This run uses the ASAP7 PDK with modified .lib files. The gates' delay, capacitance and power values were changed, so the results differ from those of the original ASAP7. The other PDK files (.lef, .gds, wire RC) are unchanged.

[src/rtl/serial_bit_source.sv]
// serial_bit_source
//   Parallel-to-serial bit source feeding the 1-bit input x of the downstream
//   sequence detector. Words arrive over a valid/ready handshake and are sent
//   one bit per clock. A one-word holding buffer lets back-to-back words stream
//   with no idle cycle between them.
//
//   Ports
//     clk         rising-edge clock
//     rst         synchronous reset, active-high
//     load_valid  load_data is offered this cycle
//     load_ready  a word can be accepted this cycle (holding buffer empty)
//     load_data   word to serialise
//     stall       freeze serial output and bit counter
//     x           serial bit (decoded from registered state only)
//     x_valid     x carries a live data bit
//     busy        shifter or holding buffer occupied
//     done        high while the last bit of a word is on x
//     sent_count  completed words, wraps modulo 2^CNT_W
//
//   state | meaning
//   IDLE  | shifter empty, x=0, x_valid=0
//   SHIFT | shifter holds a word, current bit is on x
module serial_bit_source #(
  parameter int WIDTH     = 8,
  parameter bit MSB_FIRST = 1'b1,
  parameter int CNT_W     = 8
) (
  input  logic             clk,
  input  logic             rst,
  input  logic             load_valid,
  output logic             load_ready,
  input  logic [WIDTH-1:0] load_data,
  input  logic             stall,
  output logic             x,
  output logic             x_valid,
  output logic             busy,
  output logic             done,
  output logic [CNT_W-1:0] sent_count
);

  localparam int BW = $clog2(WIDTH);
  localparam logic [BW-1:0] LAST_IDX = BW'(WIDTH - 1);

  typedef enum logic {
    IDLE  = 1'b0,
    SHIFT = 1'b1
  } state_t;

  state_t           state;
  state_t           state_next;
  logic [WIDTH-1:0] shifter;
  logic [WIDTH-1:0] shifted;
  logic [WIDTH-1:0] hold;
  logic             hold_full;
  // Down-counter of bits still to come after the one on x; zero marks the last bit.
  logic [BW-1:0]    bits_left;
  logic [CNT_W-1:0] count;
  logic             xfer;
  logic             last_bit;
  logic             advance;

  assign load_ready = !hold_full;
  assign xfer       = load_valid && !hold_full;
  assign last_bit   = (state == SHIFT) && (bits_left == '0);
  assign advance    = (state == SHIFT) && !stall;
  assign sent_count = count;

  // State and datapath registers
  always_ff @(posedge clk) begin
    if (rst) begin
      state     <= IDLE;
      shifter   <= '0;
      hold      <= '0;
      hold_full <= 1'b0;
      bits_left <= '0;
      count     <= '0;
    end else begin
      state <= state_next;
      case (state)
        IDLE: begin
          if (xfer) begin
            shifter   <= load_data;
            bits_left <= LAST_IDX;
          end
        end
        SHIFT: begin
          if (advance && last_bit) begin
            count <= count + CNT_W'(1);
            // Word boundary: refill from hold first, else straight from the input.
            // When hold is full load_ready is low, so both cannot happen at once.
            if (hold_full) begin
              shifter   <= hold;
              hold_full <= 1'b0;
              bits_left <= LAST_IDX;
            end else if (xfer) begin
              shifter   <= load_data;
              bits_left <= LAST_IDX;
            end
          end else begin
            if (advance) begin
              shifter   <= shifted;
              bits_left <= bits_left - BW'(1);
            end
            // Accepted while shifting or stalled, including on a stalled last bit.
            if (xfer) begin
              hold      <= load_data;
              hold_full <= 1'b1;
            end
          end
        end
        default: ;
      endcase
    end
  end

  // Next-state logic
  always_comb begin
    state_next = state;
    if (MSB_FIRST) begin
      shifted = {shifter[WIDTH-2:0], 1'b0};
    end else begin
      shifted = {1'b0, shifter[WIDTH-1:1]};
    end
    case (state)
      IDLE: begin
        if (xfer) state_next = SHIFT;
      end
      SHIFT: begin
        if (advance && last_bit && !hold_full && !xfer) state_next = IDLE;
      end
      default: state_next = IDLE;
    endcase
  end

  // Outputs decoded from registered state only
  always_comb begin
    x       = 1'b0;
    x_valid = 1'b0;
    done    = 1'b0;
    busy    = hold_full;
    if (state == SHIFT) begin
      x_valid = 1'b1;
      x       = MSB_FIRST ? shifter[WIDTH-1] : shifter[0];
      done    = last_bit;
      busy    = 1'b1;
    end
  end

endmodule
[config.mk]
export PLATFORM = asap7
export DESIGN_NAME = serial_bit_source
export DESIGN_NICKNAME = d
export VERILOG_FILES = /design/src/rtl/serial_bit_source.sv
export SDC_FILE = /design/constraint.sdc
export NUM_CORES = 1
export LEC_CHECK = 0
export BC_NLDM_LIB_FILES = /design/modified/asap7sc7p5t_AO_RVT_FF_nldm_211120.lib /design/modified/asap7sc7p5t_INVBUF_RVT_FF_nldm_220122.lib /design/modified/asap7sc7p5t_OA_RVT_FF_nldm_211120.lib /design/modified/asap7sc7p5t_SIMPLE_RVT_FF_nldm_211120.lib /design/modified/asap7sc7p5t_SEQ_RVT_FF_nldm_220123.lib
export BUFFER_PORTS_ARGS = -buffer_cell BUFx2_ASAP7_75t_R
export CORE_AREA = 1 1 7.1 7.9
export CORNER = BC
export CTS_CLUSTER_SIZE = 8
export DETAILED_ROUTE_END_ITERATION = 12
export DIE_AREA = 0 0 8.1 8.9
export PLACE_DENSITY = 0.89
export REMOVE_ABC_BUFFERS = 1
export SYNTH_ARGS = -nofsm -noshare
export SYNTH_HDL_FRONTEND = slang
export SYNTH_SLANG_ARGS = --single-unit
export TNS_END_PERCENT = 20
[constraint.sdc]
# times in ps, capacitances in fF
create_clock -name clk -period 155 [get_ports clk]
set_input_delay 7.75 -clock clk [delete_from_list [all_inputs] [get_ports clk]]
set_output_delay 7.75 -clock clk [all_outputs]
set_load 0.5 [all_outputs]
[asap7_excerpts/config.mk]
# From asap7/config.mk (excerpt)
# A value set with ?= is a default, which the design's own settings replace.
export DONT_USE_CELLS          = *x1p*_ASAP7* *xp*_ASAP7*
export DONT_USE_CELLS          += SDF* ICG*
export MIN_ROUTING_LAYER       ?= M2
export MIN_CLK_ROUTING_LAYER   ?= M4
export MAX_ROUTING_LAYER       ?= M7
[asap7_excerpts/tech.lef]
# From asap7/lef/asap7_tech_1x_201209.lef (excerpt)
LAYER M1
  TYPE ROUTING ;
  DIRECTION VERTICAL ;
  PITCH 0.036 ;
  WIDTH 0.018 ;
END M1
LAYER M2
  TYPE ROUTING ;
  DIRECTION HORIZONTAL ;
  WIDTH 0.018 ;
  PITCH 0.045 0.036 ;
END M2
LAYER M3
  TYPE ROUTING ;
  DIRECTION VERTICAL ;
  PITCH 0.036 ;
  WIDTH 0.018 ;
END M3
LAYER M4
  TYPE ROUTING ;
  DIRECTION HORIZONTAL ;
  PITCH 0.048 ;
  WIDTH 0.024 ;
END M4
LAYER M5
  TYPE ROUTING ;
  DIRECTION VERTICAL ;
  PITCH 0.048 ;
  WIDTH 0.024 ;
END M5
LAYER M6
  TYPE ROUTING ;
  DIRECTION HORIZONTAL ;
  PITCH 0.064 ;
  WIDTH 0.032 ;
END M6
LAYER M7
  TYPE ROUTING ;
  DIRECTION VERTICAL ;
  PITCH 0.064 ;
  WIDTH 0.032 ;
  TYPE ROUTING ;
  DIRECTION VERTICAL ;
END M7
# From asap7/lef/asap7sc7p5t_28_R_1x_220121a.lef (excerpt)
SITE asap7sc7p5t
  CLASS CORE ;
  SIZE 0.054 BY 0.270 ;
END asap7sc7p5t
[asap7_excerpts/setRC.tcl]
# From asap7/setRC.tcl (excerpt)
# kohm/um and fF/um, for estimates until the routed wires are extracted.
set_layer_rc -layer M2 -resistance 4.62311E-02 -capacitance 1.84542E-01
set_layer_rc -layer M3 -resistance 3.63251E-02 -capacitance 1.53955E-01
set_layer_rc -layer M4 -resistance 2.03083E-02 -capacitance 1.89434E-01
set_layer_rc -layer M5 -resistance 1.93005E-02 -capacitance 1.71593E-01
set_layer_rc -layer M6 -resistance 1.18619E-02 -capacitance 1.76146E-01
set_layer_rc -layer M7 -resistance 1.25311E-02 -capacitance 1.47030E-01
set_wire_rc -signal -resistance 3.23151E-02 -capacitance 1.73323E-01
set_wire_rc -clock -resistance 5.13971E-02 -capacitance 1.44549E-01
[asap7_excerpts/modified/cells.lib]
/* modified .lib (not the original values) */
/* An excerpt, not the whole library; the values are the modified ones that the flow read. It holds,
   for a selection of cell families, the type with the most instances after synthesis (run 1). It
   also covers part of the worst setup path after layout (run 1). Some of that path's arcs have
   their delay table, with only the index points near the path's slews and loads. The other tables
   are samples, cut to their first index points. All files have the units and conditions of the
   first. Other cells, attributes and tables are omitted. */
/* /design/modified/asap7sc7p5t_AO_RVT_FF_nldm_211120.lib (modified) */
library (asap7sc7p5t_AO_RVT_FF_nldm_211120) {
  delay_model : table_lookup;
  capacitive_load_unit (1,ff);
  leakage_power_unit : "1pW";
  time_unit : "1ps";
  voltage_unit : "1V";
  input_threshold_pct_fall : 50;
  input_threshold_pct_rise : 50;
  nom_voltage : 0.77;
  output_threshold_pct_fall : 50;
  output_threshold_pct_rise : 50;
  slew_lower_threshold_pct_fall : 10;
  slew_lower_threshold_pct_rise : 10;
  slew_upper_threshold_pct_fall : 90;
  slew_upper_threshold_pct_rise : 90;
  lu_table_template (delay_template_7x7_x1) {
    variable_1 : input_net_transition;
    variable_2 : total_output_net_capacitance;
  }
  power_lut_template (power_template_7x7_x1) {
    variable_1 : input_transition_time;
    variable_2 : total_output_net_capacitance;
  }
  cell (AO21x1_ASAP7_75t_R) {
    area : 0.08748;
    leakage_power () {
      value : 59.871;
    }
    pin (Y) {
      direction : output;
      function : "(A1 * A2) + (B)";
      timing () {
        related_pin : "A1";
        timing_sense : positive_unate;
        timing_type : combinational;
        cell_rise (delay_template_7x7_x1) {
          index_1 ("5, 10");
          index_2 ("0.72, 1.44");
          values ( \
            "9.59829, 11.369", \
            "10.2817, 12.0553" \
          );
        }
      }
      internal_power () {
        related_pin : "B";
        when : "(!A1 * !A2)";
        rise_power (power_template_7x7_x1) {
          index_1 ("5, 10, 20");
          index_2 ("0.72, 1.44, 2.88");
          values ( \
            "0.0797203, 0.0834707, 0.0867232", \
            "0.0758925, 0.0789786, 0.082345", \
            "0.0736512, 0.0764486, 0.0800038" \
          );
        }
      }
    }
    pin (A1) {
      direction : input;
      capacitance : 0.452606;
    }
    pin (A2) {
      direction : input;
      capacitance : 0.462946;
    }
    pin (B) {
      direction : input;
      capacitance : 0.463158;
    }
  }
}
/* /design/modified/asap7sc7p5t_INVBUF_RVT_FF_nldm_220122.lib (modified) */
library (asap7sc7p5t_INVBUF_RVT_FF_nldm_211120) {
  lu_table_template (delay_template_7x7_x1) {
    variable_1 : input_net_transition;
    variable_2 : total_output_net_capacitance;
  }
  cell (BUFx2_ASAP7_75t_R) {
    area : 0.0729;
    leakage_power () {
      value : 56.5361;
    }
    pin (Y) {
      direction : output;
      function : "A";
      timing () {
        related_pin : "A";
        timing_sense : positive_unate;
        timing_type : combinational;
        cell_rise (delay_template_7x7_x1) {
          index_1 ("5, 10, 20");
          index_2 ("1.44, 2.88, 5.76");
          values ( \
            "12.7047, 14.9943, 19.0544", \
            "14.2312, 16.5151, 20.5776", \
            "16.9366, 19.2062, 23.2585" \
          );
        }
      }
    }
    pin (A) {
      direction : input;
      capacitance : 0.513567;
    }
  }
  cell (BUFx3_ASAP7_75t_R) {
    area : 0.08748;
    pin (Y) {
      direction : output;
      function : "A";
      timing () {
        related_pin : "A";
        timing_sense : positive_unate;
        timing_type : combinational;
        cell_rise (delay_template_7x7_x1) {
          index_1 ("10, 20");
          index_2 ("1.44, 2.88, 5.76, 11.52");
          values ( \
            "12.9965, 14.6298, 17.4878, 22.7418", \
            "15.6672, 17.3201, 20.1905, 25.4019" \
          );
        }
      }
    }
    pin (A) {
      direction : input;
      capacitance : 0.617227;
    }
  }
  cell (INVx1_ASAP7_75t_R) {
    area : 0.04374;
    leakage_power () {
      value : 19.2436;
    }
    pin (Y) {
      direction : output;
      function : "!A";
      timing () {
        related_pin : "A";
        timing_sense : negative_unate;
        timing_type : combinational;
        cell_rise (delay_template_7x7_x1) {
          index_1 ("5, 10, 20");
          index_2 ("0.72, 1.44, 2.88");
          values ( \
            "4.7877, 6.60815, 10.1729", \
            "6.15016, 8.15834, 11.707", \
            "8.0783, 10.7458, 14.9491" \
          );
        }
      }
    }
    pin (A) {
      direction : input;
      capacitance : 0.485438;
    }
  }
}
/* /design/modified/asap7sc7p5t_OA_RVT_FF_nldm_211120.lib (modified) */
library (asap7sc7p5t_OA_RVT_FF_nldm_211120) {
  lu_table_template (delay_template_7x7_x1) {
    variable_1 : input_net_transition;
    variable_2 : total_output_net_capacitance;
  }
  cell (OA211x2_ASAP7_75t_R) {
    area : 0.11664;
    leakage_power () {
      value : 70.3168;
    }
    pin (Y) {
      direction : output;
      function : "(A1 * B * C) + (A2 * B * C)";
      timing () {
        related_pin : "A1";
        timing_sense : positive_unate;
        timing_type : combinational;
        cell_rise (delay_template_7x7_x1) {
          index_1 ("5, 10");
          index_2 ("1.44, 2.88, 5.76");
          values ( \
            "17.8103, 20.464, 24.847", \
            "19.1164, 21.6821, 26.0861" \
          );
        }
      }
    }
    pin (A1) {
      direction : input;
      capacitance : 0.535754;
    }
    pin (A2) {
      direction : input;
      capacitance : 0.564715;
    }
    pin (B) {
      direction : input;
      capacitance : 0.432647;
    }
    pin (C) {
      direction : input;
      capacitance : 0.442788;
    }
  }
}
/* /design/modified/asap7sc7p5t_SIMPLE_RVT_FF_nldm_211120.lib (modified) */
library (asap7sc7p5t_SIMPLE_RVT_FF_nldm_250407) {
  lu_table_template (delay_template_7x7) {
    variable_1 : input_net_transition;
    variable_2 : total_output_net_capacitance;
  }
  power_lut_template (power_template_7x7) {
    variable_1 : input_transition_time;
    variable_2 : total_output_net_capacitance;
  }
  cell (AND2x2_ASAP7_75t_R) {
    area : 0.08748;
    cell_leakage_power : 69.456;
    leakage_power () {
      value : 69.456;
    }
    pin (Y) {
      direction : output;
      function : "(A * B)";
      timing () {
        related_pin : "B";
        timing_sense : positive_unate;
        timing_type : combinational;
        cell_rise (delay_template_7x7) {
          index_1 ("5, 10, 20");
          index_2 ("1.44, 2.88, 5.76");
          values ( \
            "13.6794, 16.0402, 20.0992", \
            "15.047, 17.3974, 21.469", \
            "17.5536, 19.9028, 23.9937" \
          );
        }
      }
    }
    pin (A) {
      direction : input;
      capacitance : 0.41849;
    }
    pin (B) {
      direction : input;
      capacitance : 0.426988;
    }
  }
  cell (AND3x1_ASAP7_75t_R) {
    area : 0.08748;
    pin (Y) {
      direction : output;
      function : "(A * B * C)";
      timing () {
        related_pin : "A";
        timing_sense : positive_unate;
        timing_type : combinational;
        cell_rise (delay_template_7x7) {
          index_1 ("10, 20, 40");
          index_2 ("0.72, 1.44, 2.88");
          values ( \
            "16.2739, 18.7099, 22.8864", \
            "18.6558, 21.1046, 25.2942", \
            "21.8642, 24.3375, 28.6351" \
          );
        }
      }
    }
    pin (A) {
      direction : input;
      capacitance : 0.483458;
    }
    pin (B) {
      direction : input;
      capacitance : 0.453211;
    }
    pin (C) {
      direction : input;
      capacitance : 0.477609;
    }
  }
  cell (NAND2x1_ASAP7_75t_R) {
    area : 0.08748;
    cell_leakage_power : 54.7671;
    leakage_power () {
      value : 54.7671;
    }
    pin (Y) {
      direction : output;
      function : "(!A) + (!B)";
      timing () {
        related_pin : "A";
        timing_sense : negative_unate;
        timing_type : combinational;
        cell_rise (delay_template_7x7) {
          index_1 ("5, 10");
          index_2 ("0.72, 1.44, 2.88");
          values ( \
            "7.67739, 9.65963, 13.5128", \
            "9.30004, 11.2941, 15.1735" \
          );
        }
      }
      internal_power () {
        related_pin : "B";
        rise_power (power_template_7x7) {
          index_1 ("5, 10, 20");
          index_2 ("0.72, 1.44, 2.88");
          values ( \
            "0.157985, 0.172729, 0.186219", \
            "0.144092, 0.156883, 0.171762", \
            "0.13918, 0.146832, 0.157099" \
          );
        }
      }
    }
    pin (A) {
      direction : input;
      capacitance : 1.04661;
    }
    pin (B) {
      direction : input;
      capacitance : 1.04813;
    }
  }
  cell (NOR2x1_ASAP7_75t_R) {
    area : 0.08748;
    cell_leakage_power : 29.8174;
    leakage_power () {
      value : 29.8174;
    }
    pin (Y) {
      direction : output;
      function : "(!A * !B)";
      timing () {
        related_pin : "A";
        timing_sense : negative_unate;
        timing_type : combinational;
        cell_rise (delay_template_7x7) {
          index_1 ("5, 10");
          index_2 ("0.72, 1.44");
          values ( \
            "4.11866, 5.26536", \
            "4.85846, 6.04176" \
          );
        }
      }
    }
    pin (A) {
      direction : input;
      capacitance : 0.773502;
    }
    pin (B) {
      direction : input;
      capacitance : 0.783975;
    }
  }
  cell (OR3x1_ASAP7_75t_R) {
    area : 0.08748;
    cell_leakage_power : 56.7892;
    leakage_power () {
      value : 56.7892;
    }
    pin (Y) {
      direction : output;
      function : "(A) + (B) + (C)";
      timing () {
        related_pin : "A";
        timing_sense : positive_unate;
        timing_type : combinational;
        cell_rise (delay_template_7x7) {
          index_1 ("5, 10");
          index_2 ("0.72, 1.44");
          values ( \
            "9.08683, 10.9802", \
            "10.3669, 12.2626" \
          );
        }
      }
    }
    pin (A) {
      direction : input;
      capacitance : 0.653695;
    }
    pin (B) {
      direction : input;
      capacitance : 0.613187;
    }
    pin (C) {
      direction : input;
      capacitance : 0.646268;
    }
  }
  cell (XNOR2x2_ASAP7_75t_R) {
    area : 0.16038;
    cell_leakage_power : 77.1825;
    leakage_power () {
      value : 77.1825;
    }
    pin (Y) {
      direction : output;
      function : "(A * B) + (!A * !B)";
      timing () {
        related_pin : "A";
        timing_sense : non_unate;
        timing_type : combinational;
        cell_rise (delay_template_7x7) {
          index_1 ("5, 10, 20");
          index_2 ("1.44, 2.88, 5.76");
          values ( \
            "11.6118, 12.8815, 15.1612", \
            "12.2588, 13.5316, 15.8089", \
            "13.3912, 14.6624, 16.9456" \
          );
        }
      }
    }
    pin (A) {
      direction : input;
      capacitance : 0.746746;
    }
    pin (B) {
      direction : input;
      capacitance : 0.699895;
    }
  }
}
/* /design/modified/asap7sc7p5t_SEQ_RVT_FF_nldm_220123.lib (modified) */
library (asap7sc7p5t_SEQ_RVT_FF_nldm_220123) {
  lu_table_template (delay_template_7x7) {
    variable_1 : input_net_transition;
    variable_2 : total_output_net_capacitance;
  }
  power_lut_template (passive_power_template_7x1) {
    variable_1 : input_transition_time;
  }
  cell (DFFHQNx1_ASAP7_75t_R) {
    area : 0.2916;
    leakage_power () {
      value : 165.768;
    }
    pin (QN) {
      direction : output;
      function : "IQN";
      timing () {
        related_pin : "CLK";
        timing_sense : non_unate;
        timing_type : rising_edge;
        cell_rise (delay_template_7x7) {
          index_1 ("5, 10, 20");
          index_2 ("0.72, 1.44, 2.88");
          values ( \
            "21.9407, 24.106, 27.6464", \
            "22.9631, 25.1025, 28.6469", \
            "24.6296, 26.7963, 30.336" \
          );
        }
      }
    }
    pin (CLK) {
      direction : input;
      capacitance : 0.454149;
      internal_power () {
        when : "(!D * !QN)";
        fall_power (passive_power_template_7x1) {
          index_1 ("5, 10, 20");
          values ( \
            "0.562052, 0.557515, 0.553478" \
          );
        }
      }
    }
    pin (D) {
      direction : input;
      capacitance : 0.540574;
    }
    ff (IQN,IQNN) {
      clocked_on : "CLK";
      next_state : "!D";
    }
  }
}
The following results are with the modified .lib, not the original.
=== Yosys cells after proc, flatten, opt, wreduce, memory -nomap -nowiden ===
Index checks and enable logic that the tools add are counted.

* Register bits: 29
* Bits of input ports: 12
* Output and inout bits: 13
* Word-level logic and storage cells: 44

* $add $sub $neg: 2
* Equality and inequality tests: 1
* Muxes and demuxes: 19
* Bitwise gates (word level): 2
* Reductions and logical operators: 14

{| class="wikitable"
|+ Operators by type and width
! cell !! number
|-
| $mux 8 || 4
|-
| $pmux 8 s2 || 1
|-
| $mux 3 || 4
|-
| $add 8x1->8 const B || 1
|-
| $mux 1 || 8
|-
| $logic_and 1x1->1 || 6
|-
| $pmux 3 s2 || 1
|-
| $reduce_and 2->1 || 2
|-
| $logic_not 1->1 || 3
|-
| $logic_not 3->1 || 1
|-
| $ne 3x1->1 const B || 1
|-
| $reduce_and 3->1 || 1
|-
| $sub 3x1->3 const B || 1
|-
| $not 1->1 || 2
|-
| $pmux 1 s2 || 1
|-
| $reduce_bool 2->1 || 1
|}

=== Depth between registers and ports, before layout ===
Gate-level depths: netlist (run 1).

* Depth in word-level cells: 7
* Depth in mapped cells: 8
* Mapped depth without buffers: 4

=== Worst setup path after synthesis (run 1) ===
No wires, ideal clock.

* Path type: reg-to-reg
* From: reg bits_left[0]
* To: reg hold[5]
* Data arrival time: 139.5 ps
* Data required time: 149.0 ps
* Slack: 9.6 ps
* Cell stages (with the launch flop): 9
* Buffers on the path: 4
* Clock period less this slack: 145.4 ps
* Cells stage by stage: DFFHQNx1 BUFx6f AND3x1 BUFx6f AO211x2 BUFx6f BUFx12f NAND2x1 OA211x2

* Longest elaborated chain between the ends: 5

{| class="wikitable"
|+ Ends and longest elaborated chain
! item !! line !! RTL
|-
| from (decl) || 56 || <nowiki>logic [BW-1:0] bits_left;</nowiki>
|-
| from (signal assigned) || 102 || <nowiki>bits_left <= bits_left - BW'(1);</nowiki>
|-
| $logic_not 3->1 || 64 || <nowiki>assign last_bit = (state == SHIFT) && (bits_left == '0);</nowiki>
|-
| $logic_and 1x1->1 || 64 ||
|-
| $logic_and 1x1->1 || 87 || <nowiki>if (advance && last_bit) begin</nowiki>
|-
| $not 1->1 (no source line) || -- ||
|-
| $reduce_and 3->1 (no source line) || -- ||
|-
| to (signal assigned) || 106 || <nowiki>hold <= load_data;</nowiki>
|-
| to (decl) || 53 || <nowiki>logic [WIDTH-1:0] hold;</nowiki>
|}

Every way passes these cells.
A chain may end at the register's enable or synchronous reset.

=== Worst setup path in the final report (run 1) ===
* From: reg bits_left[0]
* To: out done

* Longest elaborated chain between the ends: 3

{| class="wikitable"
|+ Ends and longest elaborated chain
! item !! line !! RTL
|-
| $logic_not 3->1 || 64 ||
|-
| $logic_and 1x1->1 || 64 ||
|-
| $mux 1 || 141 || <nowiki>if (state == SHIFT) begin</nowiki>
|-
| to (decl) || 37 || <nowiki>output logic done,</nowiki>
|}

Every way passes these cells.

=== The excerpt's cells in the synthesized netlist (run 1) ===
{| class="wikitable"
|+ Instances and area
! cell !! number !! area (um^2)
|-
| DFFHQNx1 || 29 || 8.456
|-
| INVx1 || 16 || 0.700
|-
| AO21x1 || 15 || 1.312
|-
| NAND2x1 || 15 || 1.312
|-
| AND2x2 || 12 || 1.050
|-
| AND3x1 || 12 || 1.050
|-
| OA211x2 || 11 || 1.283
|-
| NOR2x1 || 6 || 0.525
|-
| OR3x1 || 6 || 0.525
|-
| BUFx2 || 5 || 0.364
|-
| XNOR2x2 || 3 || 0.481
|-
| BUFx3 || 1 || 0.087
|-
| types not in the excerpt (15) || 38 || 5.424
|-
| all cells || 169 || 22.570
|}

=== Cell delays on the worst setup path of the routed design (run 1) ===
With extracted wires. A load is pins plus wire; the timer also models wire resistance, so a delay can differ from the table's value at that load.

* Path type: reg-to-output
* Clock arrival at the launching flip-flop: 33.7 ps

{| class="wikitable"
|+ Arc by arc
! cell !! timing arc !! transitions !! wire delay to the input (ps) !! input slew (ps) !! fanout !! load capacitance (fF) !! arc delay (ps) !! output arrival (ps)
|-
| DFFHQNx1 || CLK -> QN || rise -> rise || 0.0 || 17.4 || 2 || 2.04 || 27.8 || 61.5
|-
| BUFx3 || A -> Y || rise -> rise || 0.0 || 13.8 || 5 || 4.14 || 16.8 || 78.3
|-
| AND3x1 || A -> Y || rise -> rise || 0.3 || 11.8 || 2 || 1.69 || 19.8 || 98.4
|-
| BUFx3 || A -> Y || rise -> rise || 0.2 || 14.1 || 4 || 2.65 || 15.4 || 113.9
|-
| AND2x2 || B -> Y || rise -> rise || 0.3 || 8.8 || 1 || 1.10 || 14.1 || 128.3
|-
| BUFx2 || A -> Y || rise -> rise || 0.2 || 7.2 || 1 || 0.63 || 12.1 || 140.5
|}

* Data arrival time: 140.6 ps
* Data required time: 147.2 ps
* Slack: 6.7 ps

The following results are with the modified .lib, not the original.
==> run_results.csv, run 1 <==
group,metric,value,unit
status,status,"finished, final reports clean",
detailed_routing,dr.pass1.iters,3,
critical_path,end_kind,"output pin",
layout,fillers,212,
pwr,p_switching,0.170,mW
pwr,peakVddDrop,3230,uV
floorplan,pin_count,25,
critical_path,timing_worst_setup_path_type,"reg -> out",
critical_path,cp.arrival,141,ps
floorplan,dieWidth,8.10,um
sta,period_needed,148,ps
detailed_routing,ant_nets,0,
flow_run,drv_cap,0,
logic_synthesis,syn_area_per_cell,0.134,um^2
pwr,p_total,0.490,mW
placement,post-place-ws,20.9,ps
logic_synthesis,netlist-cell-type-count,27,
clocking,clk_pin_slew,18,ps
detailed_routing,vias,1607,
clocking,cts_buffers,5,
logic_synthesis,synth_warnings,1,
floorplan,die_y,8.90,um
detailed_routing,drtIter0Drc,78,
critical_path,critPathLaunchType,"flop",
clocking,clk_latency,34,ps
logic_synthesis,ys_seq_elements,29,
global_routing,grt_pass1_vias,1535,
layout,final_net_count,219,
sta,finalCritPeriodShare,95.7,%
placement,numPortBuffers,24,
logic_synthesis,synthCells,169,
layout,drive_gt1_share,39.1,%
sta,fmax,6.74,GHz
critical_path,required,147,ps
detailed_routing,drc,0,
layout,n_antenna_cell,0,
pwr,leakage,12.3,nW
placement,hpwl,285,um
detailed_routing,vias_per_cell,6.25,
logic_synthesis,synthTopCellsByArea,"DFFHQNx1 37%, AOI211x1 6.2%, AO21x1 5.8%, NAND2x1 5.8%, OA211x2 5.7%",
pwr,p_per_area,18500,nW/um^2
layout,final_cell_mix,"38 x BUFx2, 29 x DFFHQNx1, 17 x INVx1, 15 x NAND2x1, 15 x AO21x1",
logic_synthesis,syn_area,22.6,um^2
critical_path,cpPeakStageDelay,28,ps
pwr,p_clk_share,22.0,%
detailed_routing,wl,399,um
sta,max_slew_margin,77.0,%
sta,rsz0062_at_grt,"no",
global_routing,grt_usage,7.25,%
floorplan,coreArea,40.8,um^2
sta,hold_viol,0,
global_routing,grt_pass1_wl,666,um
global_routing,grt_max_degree,19,
floorplan,row_count,25,
critical_path,slowest_stage,"DFFHQNx1",
logic_synthesis,synth_top_area_cell,"DFFHQNx1",
layout,area_growth,17.2,%
placement,place_inst,239,
logic_synthesis,synth-seq-area-share,37.5,%
critical_path,crit_top_cell,"BUFx3",
pwr,p_seq_share,53.2,%
critical_path,crit_chain,"BUFx3 > AND3x1 > BUFx3 > AND2x2 > BUFx2",
sta,fin_tns_setup,0,ps
clocking,clk_path_buf_depth,2,
clocking,cts_resized,0,
sta,drv_slew,0,
floorplan,start_util,55.3,%
sta,worst_slew_pin_slew,73.6,ps
clocking,clockRootBuffer,"BUFx2",
layout,layout_commonest_cell,"BUFx2",
logic_synthesis,yosys.area.top_type_share,37.5,%
sta,setup-violations-final,0,
critical_path,worstPathMaxFanout,5,
pwr,swShare,34.7,%
clocking,cts.sinks,29,
pwr,intPower,0.320,mW
global_routing,overflow,0,
detailed_routing,wl_per_cell,1.55,um
placement,gp_congestion,0.486,
layout,stdcell_count,257,
floorplan,die_area,72.1,um^2
pwr,comb_power_share,24.8,%
sta,finClkSkew,2.05,ps
hold_path,hold_class,"in -> reg",
sta,fin_ws,6.67,ps
clocking,cts-htree-levels,2,
clocking,cts_tree,"built",
## cells in the mapped netlist
| cell | n |
|---|---|
| AND2x2 | 12 |
| AND3x1 | 12 |
| AND4x1 | 1 |
| AO211x2 | 1 |
| AO21x1 | 15 |
| AO32x1 | 2 |
| AOI211x1 | 8 |
| AOI21x1 | 3 |
| AOI221x1 | 2 |
| BUFx12f | 1 |
| BUFx2 | 5 |
| BUFx3 | 1 |
| BUFx6f | 3 |
| DFFHQNx1 | 29 |
| INVx1 | 16 |
| NAND2x1 | 15 |
| NAND3x1 | 1 |
| NOR2x1 | 6 |
| OA211x2 | 11 |
| OA21x2 | 3 |
| OA22x2 | 3 |
| OAI21x1 | 3 |
| OR2x2 | 1 |
| OR3x1 | 6 |
| OR4x1 | 3 |
| OR5x1 | 3 |
| XNOR2x2 | 3 |
## worst paths after layout
| path | start | slack (ps) | to | cells past startpoint |
|---|---|---|---|---|
| hold reg to reg | shifter[3]$_SDFFE_PP0P_ | 25 | shifter[3]$_SDFFE_PP0P_ | 1 |
| setup / recovery | bits_left[0]$_SDFFE_PP0P_ | 7 | done | 5 |
| setup reg to reg | bits_left[0]$_SDFFE_PP0P_ | 13 | shifter[5]$_SDFFE_PP0P_ | 7 |
| hold / removal | load_data[2] | 6 | shifter[2]$_SDFFE_PP0P_ | 5 |
## layout make-up
type / instances / area [um^2] / share of cell area [%]
clock buffers: 5 / 0.365 / 1.38
multi-input cells: 114 / 12.3 / 46.4
flip-flops and latches: 29 / 8.46 / 32.0
well taps: 50 / 1.46 / 5.51
inverters: 16 / 0.700 / 2.65
clock inverters: 2 / 0.102 / 0.386
repair buffers: 41 / 3.11 / 11.7
## kinds of logic after synthesis
kind of cell	Yosys count	share of synthesized area (%)
buffers and inverters	26	8.20
XOR/XNOR	3	2.13
flip-flops	29	37.5
AND/OR/NAND/NOR	60	24.2
AO/OA/AOI/OAI	51	28.0
## flip-flops by register name, summed over array words and instances, names as in the netlist
name / flops
bits_left: 3
hold: 8
hold_full: 1
sent_count: 8
shifter: 8
state: 1
## worst max-delay path, delay by kind of cell (launching register included)
family,cells,cell delay [ps]
flops,1,28
simple gates,2,34
buf+inv,3,44
## metrics by stage
| step | utilization, % | area [um^2] | hold slack (ps) |
|---|---|---|---|
| after floorplan | - | 21.4 | 4.67 |
| after global placement | 61.6 | 25.2 | 25.2 |
| after detailed placement | 61.6 | 25.2 | 24.8 |
| after CTS | 64.4 | 26.3 | 5.10 |
| after global routing | 64.8 | 26.4 | 4.40 |
| final | 64.8 | 26.4 | 5.79 |
## routing by layer
layer | routed length (um) | track usage (%) | share of wire (%) | vias up
M4 | 35 | 2.51 | 8.8 | 19
M2 | 151 | 15.4 | 38 | 829
M7 | 0 | 0 | 0 | -
M6 | 0 | 0 | 0 | 0
M5 | 14 | 3.05 | 3.5 | 0
M1 | - | - | - | 673
M3 | 197 | 14.4 | 49 | 86
## power groups by stage
stage                     combinational [mW]  sequential [mW]  clock (mW)
after detailed placement               0.114            0.268           0
after global placement                 0.112            0.268           0
after CTS                              0.118            0.261       0.109
after floorplan                       0.0839            0.267           0
after global routing                   0.129            0.262       0.116
final                                  0.122            0.261       0.108
## timing repair
item / in CTS / in global routing
setup buffers: 0 / 2
setup endpoints to repair: 0 / 1
hold buffers: 9 / 0
endpoints found under the hold margin: 15 / 0
Power figures use the tool's default switching activity.
==> run 2, diff against run 1 <==
Settings changed: CORE_AREA 1 1 7.1 7.9 to 1 1 8.8 9.8, CTS_BUF_LIST from default to BUFx4_ASAP7_75t_R, DIE_AREA 0 0 8.1 8.9 to 0 0 9.8 10.8, PLACE_DENSITY 0.89 to 0.63, TNS_END_PERCENT 20 to default.
The following results are with the modified .lib, not the original.
==> run 2 against run 1 <==
Net effect: register-to-register slack gained 7 ps; largest cell class unchanged; flip-flop and latch count is the same; first-iteration DRC count shrank 45%; non-clock buffer count is the same; power grew 6.6%; via count grew 0.87%; wire length grew 8.0%; count of clock-buffer cells in the layout is the same; global-route usage shrank 1.9 points; worst setup slack gained 8.1 ps; critical path depth shrank 2.
==> run_results.csv, run 2 (synthesis gave the netlist of run 1 again) <==
group,metric,value,unit
global_routing,grt_pass1_vias,1592,
critical_path,critPathTopFamily,"simple AND/OR/NAND/NOR gates",
floorplan,start_util,33.8,%
sta,hold_viol,0,
layout,layout_commonest_cell,"BUFx2",
clocking,clk_pin_slew,14,ps
sta,worst_slew_pin_slew,78.4,ps
critical_path,crit_chain,"AND3x1 > AND2x2 > BUFx2",
sta,finClkSkew,1.77,ps
detailed_routing,wl_m2,166,um
global_routing,use_m2,10.4,%
layout,final_net_count,219,
hold_path,whs_endpoint,"shifter[3]$_SDFFE_PP0P_",
sta,fin_ws,14.7,ps
sta,finalCritPeriodShare,90.5,%
critical_path,slowest_stage,"DFFHQNx1",
flow_run,drv_cap,0,
pwr,peakVddDrop,3170,uV
sta,period_needed,140,ps
sta,rsz0062_at_grt,"no",
floorplan,die_area,106,um^2
layout,area_growth,20.0,%
floorplan,coreArea,66.7,um^2
critical_path,worstPathMaxFanout,8,
detailed_routing,wl,431,um
sta,setup-violations-final,0,
critical_path,critPathLaunchType,"flop",
detailed_routing,vias_per_cell,5.96,
hold_path,whs_path_depth,5,
sta,max_slew_margin,75.5,%
critical_path,crit-reg2reg-launch,"bits_left[1]$_SDFFE_PP0P_",
global_routing,use_m4,2.24,%
detailed_routing,ant_nets,0,
clocking,clk_latency,39,ps
clocking,cts_resized,0,
clocking,clk_path_buf_depth,2,
sta,fin_tns_setup,0,ps
hold_path,hold_class,"in -> reg",
layout,final_cell_mix,"34 x BUFx2, 29 x DFFHQNx1, 16 x INVx1, 15 x NAND2x1, 15 x AO21x1",
critical_path,cp_num_buf_inv,1,
critical_path,rr_endpoint,"hold[0]$_SDFFE_PP0P_",
detailed_routing,drc,0,
pwr,p_per_area,19300,nW/um^2
global_routing,grt_pass1_wl,703,um
sta,drv_slew,0,
critical_path,reg2reg_depth,4,
critical_path,cpPeakStageDelay,31,ps
placement,post-place-ws,20.5,ps
critical_path,r2r_slack,19,ps
detailed_routing,vias,1621,
global_routing,grt_max_degree,19,
global_routing,grt_usage,5.34,%
hold_path,worstHoldStart,"load_data[3]",
critical_path,required,147,ps
detailed_routing,wl_m4,34,um
clocking,cts_tree,"built",
placement,numPortBuffers,24,
status,status,"finished, final reports clean",
detailed_routing,drtIter0Drc,43,
global_routing,use_m3,11.0,%
clocking,cts.sinks,29,
placement,hpwl,312,um
layout,n_antenna_cell,0,
layout,stdcell_count,272,
clocking,cts_buffers,5,
clocking,clockRootBuffer,"BUFx4",
critical_path,end_kind,"output pin",
detailed_routing,wl_per_cell,1.58,um
pwr,leakage,12.4,nW
placement,place_inst,254,
clocking,cts-htree-levels,2,
sta,fmax,7.13,GHz
floorplan,row_count,32,
floorplan,dieWidth,9.80,um
global_routing,overflow,0,
layout,drive_gt1_share,39.9,%
critical_path,cp.arrival,133,ps
critical_path,timing_worst_setup_path_type,"reg -> out",
floorplan,pin_count,25,
global_routing,grt-busiest-layer,"M3",
floorplan,die_y,10.8,um
detailed_routing,wl_m3,212,um
detailed_routing,dr.pass1.iters,3,
placement,gp_congestion,0.518,
run 2: cell count changes in the layout (fill, tap and decap cells not counted):
cell,previous run,this run
INVx3,0,1
BUFx4,0,5
INVx2,1,2
BUFx3,8,7
INVx1,17,16
BUFx2,38,34
run 2: final cells by class:
class / instances / area (um^2)
fill: 346 / 39.6
multi-input combinational: 114 / 12.3
sequential: 29 / 8.46
tap: 64 / 1.87
inverter: 16 / 0.700
timing repair buffer: 41 / 3.09
clock inverter: 3 / 0.190
clock buffer: 5 / 0.510
run 2: worst max-delay path by stage:
stage | from | endpoint | slack, ps | cells after the start
5_1_grt | bits_left[1]$_SDFFE_PP0P_ | done | 10 | 3
6_report | bits_left[1]$_SDFFE_PP0P_ | done | 15 | 3
3_5_place_dp | bits_left[1]$_SDFFE_PP0P_ | hold[4]$_SDFFE_PP0P_ | 20 | 4
2_1_floorplan | bits_left[0]$_SDFFE_PP0P_ | hold[0]$_SDFFE_PP0P_ | 23 | 4
3_3_place_gp | bits_left[1]$_SDFFE_PP0P_ | hold[3]$_SDFFE_PP0P_ | 22 | 4
4_1_cts | bits_left[1]$_SDFFE_PP0P_ | done | 14 | 3
run 2: per-layer routing:
metal | share of wire (%) | vias up
M7 | 0 | -
M6 | 0 | 0
M5 | 3.9 | 0
M4 | 7.9 | 18
M3 | 49 | 79
M2 | 39 | 850
M1 | - | 674
run 2: timing repair:
action                                 in CTS  in global routing
hold buffers                                9                  1
endpoints found under the hold margin      18                  1
setup buffers                               0                  0
run 2: power breakdown:
group	total, mW	switching, mW	leakage [nW]	internal [mW]
sequential	0.260	0.0175	5.19	0.242
clock	0.142	0.0957	0.315	0.0461
combinational	0.121	0.0694	6.92	0.0515
total	0.522	0.183	12.4	0.340
run 2: tightest hold or removal path: stages:
cell	delay, ps
BUFx2	10
BUFx2	13
NOR2x1	4
AO21x1	9
AOI211x1	4
run 2: through the flow:
step / hold slack [ps] / area [um^2] / utilization, % / power (mW)
6_report: 0.268 / 27.1 / 40.6 / 0.522
5_1_grt: 0.00964 / 27.1 / 40.6 / 0.544
4_1_cts: 0.165 / 27.0 / 40.5 / 0.525
3_5_place_dp: 24.8 / 25.6 / 38.4 / 0.384
3_3_place_gp: 25.4 / 25.6 / 38.4 / 0.384
2_1_floorplan: 4.67 / 21.4 / - / 0.351
==> run 3, diff against run 2 <==
Settings changed: PLACE_DENSITY 0.63 to 0.65.
Clock period 155 ps to 123 ps, I/O delays scaled along.
The following results are with the modified .lib, not the original.
==> run 3 against run 2 <==
Net effect: the flow now finishes with violations (negative setup slack); register-to-register slack got worse by 23 ps; sequential share of layout area fell by 2.7 points; first-iteration DRC count fell by 28%; final area up 9.6%; die area unchanged; combinational power up 61%; clock power grew 24%; via count rose by 5.7%; critical path depth up 2; utilization increased by 3.9 points; critical endpoint unchanged; largest power group unchanged.
==> run_results.csv, run 3 (synthesis gave the netlist of run 1 again) <==
group,metric,value,unit
global_routing,grt_max_degree,19,
critical_path,crit_top_cell,"BUFx6f",
layout,final_cell_mix,"38 x BUFx2, 29 x DFFHQNx1, 22 x BUFx3, 17 x INVx1",
sta,setup-violations-final,10,
global_routing,grt_pass1_wl,782,um
critical_path,required,117,ps
sta,drv_slew,0,
critical_path,critPathLaunchType,"flop",
critical_path,timing_worst_setup_path_type,"reg -> out",
clocking,cts_tree,"built",
pwr,peakVddDrop,3680,uV
sta,hold_viol,0,
placement,hpwl,318,um
detailed_routing,vias,1713,
layout,area_growth,31.5,%
sta,rsz0062_at_grt,"yes",
global_routing,grt_pass1_vias,1742,
critical_path,worstPathMaxFanout,2,
detailed_routing,wl_per_cell,1.53,um
critical_path,end_kind,"output pin",
floorplan,pin_count,25,
floorplan,row_count,32,
detailed_routing,wl_m2,186,um
sta,max_slew_margin,75.7,%
detailed_routing,top_layer,"M5",
clocking,clk_pin_slew,14,ps
critical_path,startpoint,"bits_left[1]$_SDFFE_PP0P_",
floorplan,die_area,106,um^2
critical_path,rr_endpoint,"hold[2]$_SDFFE_PP0P_",
detailed_routing,wl_m4,29,um
floorplan,start_util,33.8,%
layout,post-route-util,44.5,%
clocking,clockRootBuffer,"BUFx4",
clocking,clk_latency,39,ps
global_routing,overflow,0,
sta,fmax,7.23,GHz
detailed_routing,drc,0,
sta,fin_ws,-15.4,ps
layout,drive_gt1_share,47.0,%
sta,whs,1.05,ps
sta,period_needed,138,ps
status,violations,"negative setup slack",
sta,worst_slew_pin_slew,77.7,ps
clocking,cts-htree-levels,2,
hold_path,worstHoldStart,"load_data[1]",
hold_path,whs_endpoint,"hold[1]$_SDFFE_PP0P_",
layout,final_net_count,243,
floorplan,coreArea,66.7,um^2
sta,finClkSkew,1.84,ps
layout,layout_commonest_cell,"BUFx2",
placement,numPortBuffers,24,
sta,finalCritPeriodShare,113,%
detailed_routing,ant_nets,0,
pwr,p_per_area,23400,nW/um^2
critical_path,r2r_slack,-4,ps
detailed_routing,vias_per_cell,5.79,
critical_path,slowest_stage,"DFFHQNx1",
detailed_routing,wl,453,um
layout,n_antenna_cell,0,
critical_path,crit_chain,"AND3x1 > BUFx3 > BUFx6f > AND2x4 > BUFx6f",
sta,fin_tns_setup,-31.8,ps
pwr,leakage,14.3,nW
global_routing,grt_usage,5.88,%
detailed_routing,wl_m3,220,um
detailed_routing,drtIter0Drc,31,
hold_path,whs_path_depth,3,
critical_path,cpPeakStageDelay,26,ps
critical_path,cp.arrival,132,ps
clocking,cts.sinks,29,
hold_path,hold_class,"in -> reg",
floorplan,dieWidth,9.80,um
status,status,"finished, violations left",
floorplan,die_y,10.8,um
placement,gp_congestion,0.510,
flow_run,drv_cap,0,
clocking,clk_path_buf_depth,2,
critical_path,reg2reg_depth,5,
detailed_routing,dr.pass1.iters,3,
clocking,cts_buffers,5,
critical_path,crit-reg2reg-launch,"bits_left[1]$_SDFFE_PP0P_",
run 3: cell types whose count changed in the layout (fill, tap and decap cells not counted), sizes merged:
cell  previous run  this run
BUF             46        70
run 3: layout make-up:
| type | count | area, um^2 |
|---|---|---|
| inverters | 16 | 0.700 |
| multi-input cells | 114 | 12.5 |
| repair buffers | 65 | 5.42 |
| flip-flops and latches | 29 | 8.46 |
| fillers | 362 | 37.0 |
| clock inverters | 3 | 0.190 |
| well taps | 64 | 1.87 |
| clock buffers | 5 | 0.510 |
run 3: worst max-delay path by stage:
stage | endpoint | slack [ps]
2_1_floorplan | hold[0]$_SDFFE_PP0P_ | -9
5_1_grt | done | -21
3_5_place_dp | shifter[3]$_SDFFE_PP0P_ | -3
6_report | done | -15
4_1_cts | done | -15
3_3_place_gp | shifter[4]$_SDFFE_PP0P_ | -2
run 3: metal layers:
layer	up-vias	track usage, %
M5	0	2.06
M2	914	12.5
M4	17	2.12
M6	0	0
M7	-	0
M1	721	-
M3	61	11.9
run 3: what timing repair did:
action / CTS / global route
setup buffers: 6 / 0
hold buffers: 13 / 2
setup endpoints to repair: 4 / 15
pin swaps: 6 / 5
gates resized for setup: 7 / 1
hold endpoints to repair: 18 / 2
run 3: report_power, final:
group	switching, mW	internal [mW]	leakage, nW
clock network	0.117	0.0588	0.315
registers	0.0172	0.305	5.19
logic	0.107	0.0881	8.84
run 3: worst max-delay path, delay by kind of cell (launching register included):
kind,cells,cell delay [ps]
buf+inv,3,36
simple gates,2,31
flops,1,26
run 3: stage by stage:
step	worst slack, ps	cells	power [mW]	area [um^2]
6_report	-15.4	296	0.693	29.7
5_1_grt	-20.9	296	0.724	29.7
3_5_place_dp	-2.98	267	0.498	27.0
3_3_place_gp	-1.93	267	0.497	27.0
2_1_floorplan	-9.42	159	0.442	21.4
4_1_cts	-14.6	294	0.697	29.5
